$ cat src/rtl/lcd_pkg.sv
// Shared types and constants for the HD44780-style receiver: FSM states, instruction codes,
// DDRAM layout (two 16-character lines at 0x00 and 0x40) and the blank character.
package lcd_pkg;

   typedef enum logic [1:0] {
      ST_IDLE,
      ST_CLEAR,
      ST_BUSY
   } lcd_state_e;

   localparam logic [7:0] INS_CLEAR     = 8'h01;
   localparam logic [7:0] INS_HOME      = 8'h02;
   localparam logic [7:0] INS_ENTRY     = 8'h04;
   localparam logic [7:0] INS_DISPLAY   = 8'h08;
   localparam logic [7:0] INS_NOEFFECT  = 8'h70;
   localparam logic [7:0] INS_SET_DDRAM = 8'h80;

   localparam logic [6:0] LINE1_BASE = 7'h00;
   localparam logic [6:0] LINE2_BASE = 7'h40;
   localparam int         LINE_LEN   = 16;
   localparam logic [7:0] SPACE_CHAR = 8'h20;

endpackage

$ cat src/rtl/lcd_addr_step.sv
// DDRAM address counter step (wrapping between the two lines) and address-to-buffer mapping.
// Purely combinational; no latency, no flow control.
module lcd_addr_step
   import lcd_pkg::*;
(
   input  logic [6:0] addr,
   input  logic       inc,
   output logic [6:0] next_addr,
   output logic [4:0] buf_idx
);

   localparam logic [6:0] LAST = 7'(LINE_LEN - 1);

   always_comb begin
      buf_idx = {addr[6], addr[3:0]};
      if (inc) begin
         if (addr == LINE1_BASE + LAST)      next_addr = LINE2_BASE;
         else if (addr == LINE2_BASE + LAST) next_addr = LINE1_BASE;
         else                                next_addr = addr + 7'd1;
      end else begin
         if (addr == LINE1_BASE)             next_addr = LINE2_BASE + LAST;
         else if (addr == LINE2_BASE)        next_addr = LINE1_BASE + LAST;
         else                                next_addr = addr - 7'd1;
      end
   end

endmodule

$ cat src/rtl/lcd_hd44780_rx.sv
// HD44780-compatible bus receiver: decodes lcd_e strobes into a 32-char buffer, one cycle after the falling edge.
// No backpressure: writes arriving while busy are dropped with a cmd_err pulse; busy-flag reads always served.
module lcd_hd44780_rx
   import lcd_pkg::*;
#(
   parameter int CMD_CYCLES = 2000,
   parameter int CLR_CYCLES = 82000
) (
   input  logic       clk_i,
   input  logic       rst_i,
   input  logic       lcd_e,
   input  logic       lcd_rs,
   input  logic       lcd_rw,
   input  logic [7:0] data_lcd,
   output logic [7:0] db_o,
   output logic       db_oe,
   input  logic       lcd_on,
   input  logic       lcd_blon,
   input  logic [4:0] rd_idx,
   output logic [7:0] rd_char,
   output logic       busy,
   output logic       display_on,
   output logic [6:0] cur_addr,
   output logic       cmd_err
);

   localparam int CNT_W = $clog2((CLR_CYCLES > CMD_CYCLES ? CLR_CYCLES : CMD_CYCLES) + 1);

   lcd_state_e       state_q, state_d;
   logic [CNT_W-1:0] cnt_q, cnt_d;
   logic             e_q, rs_q, rw_q;
   logic [7:0]       dat_q;
   logic [6:0]       cur_addr_q, cur_addr_d;
   logic             inc_q, inc_d;
   logic             disp_q, disp_d;
   logic             err_q, err_d;
   logic [7:0]       buf_mem_q [32];

   logic             fall, we;
   logic [4:0]       widx, step_idx;
   logic [7:0]       wdat;
   logic [6:0]       step_next;
   logic             unused_blon;

   assign unused_blon = lcd_blon;

   lcd_addr_step u_step (
      .addr      (cur_addr_q),
      .inc       (inc_q),
      .next_addr (step_next),
      .buf_idx   (step_idx)
   );

   assign fall = lcd_on & e_q & ~lcd_e;

   always_comb begin
      state_d    = state_q;
      cnt_d      = cnt_q;
      cur_addr_d = cur_addr_q;
      inc_d      = inc_q;
      disp_d     = disp_q;
      err_d      = 1'b0;
      we         = 1'b0;
      widx       = step_idx;
      wdat       = dat_q;

      case (state_q)
         ST_CLEAR: begin
            we   = 1'b1;
            widx = cnt_q[4:0];
            wdat = SPACE_CHAR;
            if (cnt_q[4:0] == 5'd31) begin
               cur_addr_d = LINE1_BASE;
               inc_d      = 1'b1;
               cnt_d      = CNT_W'(CLR_CYCLES - 32);
               state_d    = (CLR_CYCLES == 32) ? ST_IDLE : ST_BUSY;
            end else begin
               cnt_d = cnt_q + CNT_W'(1);
            end
         end
         ST_BUSY: begin
            if (cnt_q <= CNT_W'(1)) begin
               state_d = ST_IDLE;
               cnt_d   = '0;
            end else begin
               cnt_d = cnt_q - CNT_W'(1);
            end
         end
         default: ;
      endcase

      // A busy-flag read has no side effects, so it never competes with the timer.
      if (fall && !(!rs_q && rw_q)) begin
         if (state_q != ST_IDLE) begin
            err_d = 1'b1;
         end else if (rw_q) begin
            cur_addr_d = step_next;
         end else if (rs_q) begin
            we         = 1'b1;
            cur_addr_d = step_next;
            state_d    = ST_BUSY;
            cnt_d      = CNT_W'(CMD_CYCLES);
         end else begin
            state_d = ST_BUSY;
            cnt_d   = CNT_W'(CMD_CYCLES);
            if (|(dat_q & INS_SET_DDRAM)) begin
               if (dat_q[5:4] == 2'b00) begin
                  cur_addr_d = dat_q[6:0];
               end else begin
                  err_d   = 1'b1;
                  state_d = state_q;
                  cnt_d   = cnt_q;
               end
            end else if (|(dat_q & INS_NOEFFECT)) begin
               state_d = ST_BUSY;
            end else if (|(dat_q & INS_DISPLAY)) begin
               disp_d = dat_q[2];
            end else if (|(dat_q & INS_ENTRY)) begin
               inc_d = dat_q[1];
            end else if (|(dat_q & INS_HOME)) begin
               cur_addr_d = LINE1_BASE;
            end else if (|(dat_q & INS_CLEAR)) begin
               state_d = ST_CLEAR;
               cnt_d   = '0;
            end else begin
               err_d   = 1'b1;
               state_d = state_q;
               cnt_d   = cnt_q;
            end
         end
      end
   end

   always_ff @(posedge clk_i or posedge rst_i) begin
      if (rst_i) begin
         state_q    <= ST_IDLE;
         cnt_q      <= '0;
         e_q        <= 1'b0;
         rs_q       <= 1'b0;
         rw_q       <= 1'b0;
         dat_q      <= '0;
         cur_addr_q <= LINE1_BASE;
         inc_q      <= 1'b1;
         disp_q     <= 1'b0;
         err_q      <= 1'b0;
         for (int i = 0; i < 32; i++) buf_mem_q[i] <= SPACE_CHAR;
      end else begin
         e_q   <= lcd_on & lcd_e;
         err_q <= err_d;
         if (lcd_on && lcd_e) begin
            rs_q  <= lcd_rs;
            rw_q  <= lcd_rw;
            dat_q <= data_lcd;
         end
         if (lcd_on) begin
            state_q    <= state_d;
            cnt_q      <= cnt_d;
            cur_addr_q <= cur_addr_d;
            inc_q      <= inc_d;
            disp_q     <= disp_d;
            if (we) buf_mem_q[widx] <= wdat;
         end
      end
   end

   always_comb begin
      db_oe = 1'b0;
      db_o  = '0;
      if (lcd_on && lcd_e && lcd_rw) begin
         if (!lcd_rs) begin
            db_oe = 1'b1;
            db_o  = {busy, cur_addr_q};
         end else if (state_q == ST_IDLE) begin
            db_oe = 1'b1;
            db_o  = buf_mem_q[step_idx];
         end
      end
   end

   assign rd_char    = buf_mem_q[rd_idx];
   assign busy       = (state_q != ST_IDLE);
   assign display_on = disp_q;
   assign cur_addr   = cur_addr_q;
   assign cmd_err    = err_q;

endmodule

$ cat config.mk
export PLATFORM = ihp-sg13g2
export DESIGN_NAME = lcd_hd44780_rx
export DESIGN_NICKNAME = d
export VERILOG_FILES = /design/src/rtl/lcd_pkg.sv /design/src/rtl/lcd_addr_step.sv /design/src/rtl/lcd_hd44780_rx.sv
export SDC_FILE = /design/constraint.sdc
export NUM_CORES = 1
export LEC_CHECK = 0
export ABC_AREA = 1
export BUFFER_PORTS_ARGS = -buffer_cell sg13g2_buf_4
export CAP_MARGIN = 20
export CORE_UTILIZATION = 50
export DETAILED_ROUTE_END_ITERATION = 12
export HOLD_SLACK_MARGIN = 0.1
export MAX_ROUTING_LAYER = Metal4
export PLACE_DENSITY_LB_ADDON = 0.3
export SLEW_MARGIN = 20
export SYNTH_ARGS = -nofsm -noshare
export SYNTH_HDL_FRONTEND = slang
export SYNTH_SLANG_ARGS = --single-unit
$ cat constraint.sdc
create_clock -name clk_i -period 6.41 [get_ports clk_i]
set_input_delay 1.282 -clock clk_i [delete_from_list [all_inputs] [get_ports clk_i]]
set_output_delay 1.282 -clock clk_i [all_outputs]
set_load 0.1 [all_outputs]
==> results of run 1 <==
sequential cells by signal (all words and copies together), names as in the netlist:
signal and flops:
buf_mem_q 256, cmd_err 1, cnt_q 17, cur_addr 7
e_q 1, rs_q 1, state_q 2, display_on 1
rw_q 1, dat_q 8, inc_q 1
critical path: stages:
cell and delay, ns:
buf_4 0.07, buf_1 0.21, buf_1 0.25, buf_1 0.21
buf_1 0.18, buf_1 0.16, a21oi_1 0.09, a221oi_1 0.27
o21ai_1 0.22, nand3_1 0.07, o21ai_1 0.12, buf_4 0.18
through the flow:
step                hold WS (ns)  util [%]  instances  area, um2
CTS                       0.2873     52.89       2898      37550
finish                    0.2857     52.89       2898      37550
detailed placement        0.2794     50.04       2849      35530
floorplan                 0.2649         -       2759      36140
global route              0.2983     52.89       2898      37550
global placement          0.2777     50.04       2849      35530
Yosys cell counts (all sizes together):
cell and n:
inv 171, nor2 91, nand2b 37, dfrbpq 296, mux2 3, a21o 9
a22oi 20, xnor2 10, buf 278, a221oi 4, and3 1, nor3 22
and2 9, nand3b 4, nand4 6, o21ai 228, nand2 879, a21oi 232
nor2b 11, nand3 448
layer usage:
metal,vias to the layer above,part of all wire (%)
Metal5,-,0
Metal2,9072,45
Metal1,9484,-
Metal3,1051,46
Metal4,0,8.5
worst max-delay path by stage:
stage	slack, ns	endpoint	start	depth (start not counted)
floorplan	1.95	db_o[6]	lcd_on	9
global placement	1.84	rd_char[4]	rd_idx[2]	13
detailed placement	1.85	rd_char[5]	rd_idx[2]	12
CTS	1.84	rd_char[4]	rd_idx[2]	13
global route	1.62	rd_char[4]	rd_idx[2]	13
finish	1.80	rd_char[5]	rd_idx[2]	12
cells by family after synthesis:
family | Yosys count | share of synthesized area, %
buffers and inverters | 449 | 12.71
AOI/OAI and AO/OA | 493 | 12.69
xor gates and xnor gates | 10 | 0.4017
DFF | 296 | 40.13
muxes | 3 | 0.1506
and+or+nand+nor | 1508 | 33.92
layout make-up:
type,count,area [um2],share of cell area [%]
timing repair buffer,368,2997,7.982
inverter,171,983.4,2.619
sequential,296,14500,38.61
multi-input combinational,2014,17040,45.39
clock buffer,49,2027,5.397
power groups by stage:
stage	Sequential, W	Clock, W	Combinational (W)
5_1_grt	0.00363	0.00164	0.00207
3_5_place_dp	0.00360	0	0.00183
6_report	0.00359	0.00158	0.00188
4_1_cts	0.00358	0.00158	0.00184
2_1_floorplan	0.00350	0	0.00154
3_3_place_gp	0.00358	0	0.00179
==> metrics, run 1 <==
status=completed; class of the worst hold path=flip-flop to flip-flop; commonest non-fill, non-tap cell in the layout=nand2_1; Synth-to-Final Area Change=3.911%; DIE HEIGHT=303.8 um; die area=92320 um2; vias per std cell=6.766; Clock Latency Late Sink=0.33 ns; Logic pwr share=26.7%; Final Setup Violations=0; initial antenna violation count=0; I/O Buffers=45; critical setup path kind=input port to primary output; pwr dens=187.5 nW/um2; tap cells=0; Metal4 Routed Length=7573 um; initial DRC count=1823; Ant. Diodes=0; CTS tree=done; Worst R2R Setup Slack=3.84 ns; sw frac=31.03%; hold_buf cts=0; total power=0.007041 W; Psw=0.002185 W; total number of vias=19607; Metal4 usage=1.170%; synthesis-stage register bit count=296; WHS Path Cells=2; clock skew=0.01654 ns; reg2reg path depth=11; R2R Path End=buf_mem_q[114]; worst vdd ir=5480 uV; syn_nets=2779; total routed wirelength=88690 um; Setup WS post-layout=1.799 ns; antenna-violating nets left=0; Startpoint Class=input port; synth warn=1; Int Pwr=0.004854 W; Cells after Synth=2759; first-pass GRT wire length=133700 um; # IOs=47; crit path DAT=3.33 ns; Tcrit/Tclk final=71.93%; crit-path max FO=8; final hold viol count=0; RSZ-0062 raised after global routing=no; drt pass-1 iters=5; Post-CTS Resized=0; share of post-route cells with drive strength above 1=6.280%; GP Congestion=0.6731; critical path data required time=5.13 ns; Routed WL per cell=30.61 um; clk slew on worst S/H paths=0.02 ns; Peak Freq=216.9 MHz; sequential fraction of the synthesis area=40.13%; Metal2 Use GR=28.61%; pre-CTS setup slack=1.847 ns; CTS Buffer Depth=3; Initial Util=50.90%; R2R Path Start=cur_addr[0]; worst-margin pin slew=0.5858 ns; core area=71000 um2; post-synth top area share=40.13%; synth unique cells=33; clk sink count=296; vias in the first global route=18802; setup TNS=0 ns; GR Overflow Total=0; Post-Syn Area=36140 um2; Clk pwr share=22.4%; overall routing resource usage=17.00%; dominant cell type by area after synthesis=dfrbpq_1; Worst slew margin=76.64%; leakage=2263 nW; max_cap viols=0; Root Buffer=buf_8; # Post-CTS Setup Buffers=0; # DRC=0; max-fanout violation count=0; pins over their slew limit=0; largest net degree at the start of global routing=9; Layout Nets=2917; routing usage on Metal3=20.33%; Final min period=4.611 ns; Inserted Clock Buffers=46; Hold Crit Endpoint=buf_mem_q[25]; Metal2 WL=40010 um; Sequential Power Share=50.9%; H-tree depth=3; Metal3 wire len=41120 um; most frequent cells in the layout=nand2_1 (838), nand3_1 (448), buf_1 (323); largest cells by area after synthesis=dfrbpq_1 (40%), nand2_1 (17%), nand3_1 (11%), a21oi_1 (5.7%), o21ai_1 (5.7%); # rows=70; HPWL after DPL=68790 um; GR peak layer=Metal2; Filler Cell Count=4127; Critical Path Sink Type=primary output; Die X=303.8 um; syn_area_per_cell=13.10 um2; HP Start=buf_mem_q[25]
Power figures use the tool's default switching activity.
==> run 2, diff against run 1 <==
Clock period 6.41 ns to 4.6 ns, I/O delays scaled along.
==> metrics, run 2 (synthesized netlist as in run 1, its figures left out) <==
die area=92320 um2; vias per std cell=6.773; Startpoint Class=flip-flop; Peak Freq=273.9 MHz; most frequent cells in the layout=nand2_1 (838), nand3_1 (448), buf_1 (320); pins over their slew limit=0; CTS tree=done; Final Setup Violations=0; Clock Latency Late Sink=0.32 ns; pwr dens=261.9 nW/um2; Hold Worst Slack=0.2861 ns; crit-path max FO=8; Post-CTS Resized=0; crit path DAT=2.73 ns; first-pass GRT wire length=136000 um; CTS Buffer Depth=3; Final min period=3.651 ns; # rows=70; initial DRC count=1764; # DRC=0; placed insts=2849; worst-margin pin slew=0.7652 ns; clk sink count=296; critical setup path kind=flip-flop to primary output; slowest cell on the critical path=dfrbpq_1; HP Start=buf_mem_q[249]; # IOs=47; Biggest register=buf_mem_q; GP Congestion=0.7105; DIE HEIGHT=303.8 um; leakage=2245 nW; final hold viol count=0; total number of vias=19628; vias in the first global route=18962; I/O Buffers=45; Routed WL per cell=31.05 um; overall routing resource usage=17.29%; # Post-CTS Setup Buffers=0; max-fanout violation count=0; Crit path largest cell delay=0.30 ns; Die X=303.8 um; total routed wirelength=89980 um; biggest regs=buf_mem_q (256), cnt_q (17), dat_q (8); H-tree depth=3; max reg flops=256; initial antenna violation count=0; Layout Nets=2917; Finished Layout Cells=2898; status=completed; largest net degree at the start of global routing=9; drt pass-1 iters=5; worst vdd ir=11280 uV; Initial Util=50.90%; Filler Cell Count=4186; Worst Setup SP=cur_addr[2]; critical path's most frequent cell=buf_1; tap cells=0; setup TNS=0 ns; Synth-to-Final Area Change=3.926%; commonest non-fill, non-tap cell in the layout=nand2_1; GR Overflow Total=0; Critical Path Sink Type=primary output; clock skew=0.01401 ns; hold_buf cts=0; placed instance area=35530 um2; Tcrit/Tclk final=79.37%; Root Buffer=buf_8; max_cap viols=0; antenna-violating nets left=0; final instance area=37560 um2; R2R Path Start=cur_addr[0]; register area=14500 um2; Ant. Diodes=0; clk slew on worst S/H paths=0.03 ns; critical path data required time=3.68 ns; crit-path cells=buf_1 -> buf_1 -> buf_1 -> buf_1 -> buf_1 -> nand2_1 -> o21ai_1 -> a21oi_1 -> nand3_1 -> nand3_1 -> nand2_1 -> nand2_1 -> a21oi_1 -> buf_4; share of post-route cells with drive strength above 1=6.384%; core area=71000 um2; Worst slew margin=69.48%; class of the worst hold path=flip-flop to flip-flop; RSZ-0062 raised after global routing=no; Inserted Clock Buffers=46; HPWL after DPL=70280 um; Multi-input gate area=17040 um2
-- run 2: changes by cell type in the layout (fill, tap and decap cells not counted) --
cell	change
buf_2	+3
buf_1	-3
-- run 2: per-stage QoR --
step / util (%) / total power [W] / setup WS [ns]
3_5_place_dp: 50.05 / 0.007588 / 0.9937
2_1_floorplan: - / 0.007029 / 0.8663
6_report: 52.90 / 0.009838 / 0.9491
5_1_grt: 52.90 / 0.01025 / 0.8033
3_3_place_gp: 50.05 / 0.007502 / 1.006
4_1_cts: 52.90 / 0.009766 / 0.9876
-- run 2: worst max-delay path: cells and delay by family (launching register included) --
family / cells / cell delay [ns]
AOI/OAI and AO/OA: 3 / 0.29
buffers and inverters: 6 / 1.29
DFF: 1 / 0.30
and+or+nand+nor: 5 / 0.54
-- run 2: layer usage --
metal / wire length [um] / track usage [%] / vias to the layer above
Metal1: - / - / 9489
Metal2: 40590 / 29.21 / 9160
Metal3: 41760 / 20.59 / 979
Metal4: 7642 / 1.193 / 0
Metal5: 0 / - / -
-- run 2: path summary, 6_finish.rpt --
kind	to	slack (ns)	cells past startpoint
max	db_o[0]	0.95	14
min	buf_mem_q[249]	0.29	2
max reg2reg	buf_mem_q[72]	1.94	10
min reg2reg	buf_mem_q[249]	0.29	2
max in group asynchronous	buf_mem_q[97]	2.49	7
min in group asynchronous	buf_mem_q[131]	0.90	2
-- run 2: cell type report --
| type | instances | share of cell area (%) |
|---|---|---|
| flip-flops and latches | 296 | 38.61 |
| clock buffers | 49 | 5.396 |
| multi-input cells | 2014 | 45.38 |
| inverters | 171 | 2.618 |
| repair buffers | 368 | 7.995 |
-- run 2: where the power goes --
group / internal, W / switching [W]
Combinational: 0.000793 / 0.00185
Clock: 0.00140 / 0.000788
Sequential: 0.00457 / 0.000435
Total: 0.00676 / 0.00307
==> run 3, diff against run 2 <==
Settings changed: ABC_AREA 1 to 0.
Clock period 4.6 ns to 2.92 ns, I/O delays scaled along.
==> metrics, run 3 <==
commonest non-fill, non-tap cell in the layout=mux2_1; class of the worst hold path=flip-flop to flip-flop; syn_nets=1381; Synth-to-Final Area Change=8.061%; Cells after Synth=1361; # IOs=47; critical path data required time=2.34 ns; # rows=65; final instance area=33540 um2; synth warn=1; Routed WL per cell=45.06 um; cell with the most instances after synthesis=mux2_1; clock skew=0.009453 ns; die area=80740 um2; Post-CTS Resized=0; Layout Nets=1484; Setup WS post-layout=0.1531 ns; GR Overflow Total=0; Tcrit/Tclk final=94.76%; H-tree depth=3; Final min period=2.767 ns; vias per std cell=7.857; first-pass GRT wire length=97240 um; Startpoint Class=flip-flop; sequential fraction of the synthesis area=46.72%; Ant. Diodes=0; GP Congestion=0.6313; setup TNS=0 ns; total routed wirelength=66010 um; pre-CTS setup slack=0.3722 ns; Worst slew margin=76.14%; syn_area_per_cell=22.81 um2; Die X=284.2 um; total number of vias=11511; Root Buffer=buf_8; max_cap viols=0; total power=0.01196 W; overall routing resource usage=14.60%; Inserted Clock Buffers=46; reg2reg path depth=8; clk sink count=296; leakage=1965 nW; vias in the first global route=12313; antenna-violating nets left=0; biggest regs=buf_mem_q (256), cnt_q (17), dat_q (8); Peak Freq=361.4 MHz; # DRC=0; Final Setup Violations=0; initial antenna violation count=0; crit path DAT=2.18 ns; Filler Cell Count=3027; I/O Buffers=45; Top FF cell, synth=dfrbpq_1; core area=61090 um2; worst-margin pin slew=0.5983 ns; critical setup path kind=flip-flop to primary output; status=completed; worst vdd ir=5275 uV; drt pass-1 iters=4; most frequent cells in the layout=mux2_1 (303), dfrbpq_1 (296), buf_1 (159); placed instance area=31510 um2; CTS tree=done; Initial Util=50.81%; initial DRC count=778; # Post-CTS Setup Buffers=0; final hold viol count=0; largest net degree at the start of global routing=9; WHS Path Cells=2; hold_buf cts=0; dominant cell type by area after synthesis=dfrbpq_1; synth cell count leaders=mux2_1 (303), dfrbpq_1 (296), mux4_1 (137), buf_1 (96), o21ai_1 (68); post-synth top area share=46.72%; synthesis-stage register bit count=296; max-fanout violation count=0; largest cells by area after synthesis=dfrbpq_1 (47%), mux2_1 (18%), mux4_1 (17%), buf_1 (2.2%), o21ai_1 (2.0%); share of post-route cells with drive strength above 1=9.829%; pwr dens=356.5 nW/um2; DIE HEIGHT=284.2 um; Clock Latency Late Sink=0.31 ns; tap cells=0; clk slew on worst S/H paths=0.03 ns; Post-Syn Area=31040 um2; HPWL after DPL=48940 um; CTS Buffer Depth=3; max reg flops=256; Biggest register=buf_mem_q; RSZ-0062 raised after global routing=no; synth unique cells=35; Critical Path Sink Type=primary output; pins over their slew limit=0; crit-path max FO=8
-- run 3: cells by family after synthesis --
family                 Yosys count  synth area share (%)
buffers and inverters          203                 5.887
AO/OA/AOI/OAI                  157                 5.054
AND/OR/NAND/NOR                261                 7.623
flip-flops                     296                 46.72
XOR/XNOR                         4                0.1871
multiplexers                   440                 34.53
-- run 3: metal layers --
layer   routed length [um]  track usage (%)
Metal5                   0                -
Metal3               31800            18.15
Metal2               32190            24.33
Metal4                2012           0.3565
-- run 3: layout make-up --
type	instances	area (um2)	area share, %
flip-flops and latches	296	14500	43.23
repair buffers	237	2177	6.491
multi-input cells	862	14710	43.86
inverters	21	125.2	0.3733
clock buffers	49	2027	6.042
-- run 3: report_power, final --
part / switching (W) / internal [W]
combinational: 0.00123 / 0.00133
clock: 0.00120 / 0.00221
sequential: 0.000194 / 0.00578
-- run 3: path summary, 6_finish.rpt --
kind / to / from / slack, ns
min in group asynchronous: buf_mem_q[139] / rst_i / 0.54
worst max-delay path: db_o[2] / cur_addr[2] / 0.15
worst min-delay path: cnt_q[16] / cnt_q[16] / 0.32
worst max register to register: buf_mem_q[198] / cur_addr[2] / 0.59
worst min register to register: cnt_q[16] / cnt_q[16] / 0.32
max in group asynchronous: buf_mem_q[127] / rst_i / 1.50
-- run 3: critical path, stage by stage, from the launching register on --
cell,delay (ns)
dfrbpq_1,0.35
buf_1,0.27
buf_1,0.23
buf_1,0.17
mux2_1,0.19
a22oi_1,0.10
nand2_1,0.09
a21o_1,0.13
nand4_1,0.04
nand3_1,0.12
buf_4,0.17
-- run 3: stage by stage --
| stage | utilization (%) | cells | hold slack (ns) |
|---|---|---|---|
| after floorplan | - | 1361 | 0.2791 |
| after global placement | 51.59 | 1416 | 0.2980 |
| after detailed placement | 51.59 | 1416 | 0.3038 |
| after CTS | 54.90 | 1465 | 0.3122 |
| after global routing | 54.90 | 1465 | 0.3240 |
| final | 54.90 | 1465 | 0.3190 |
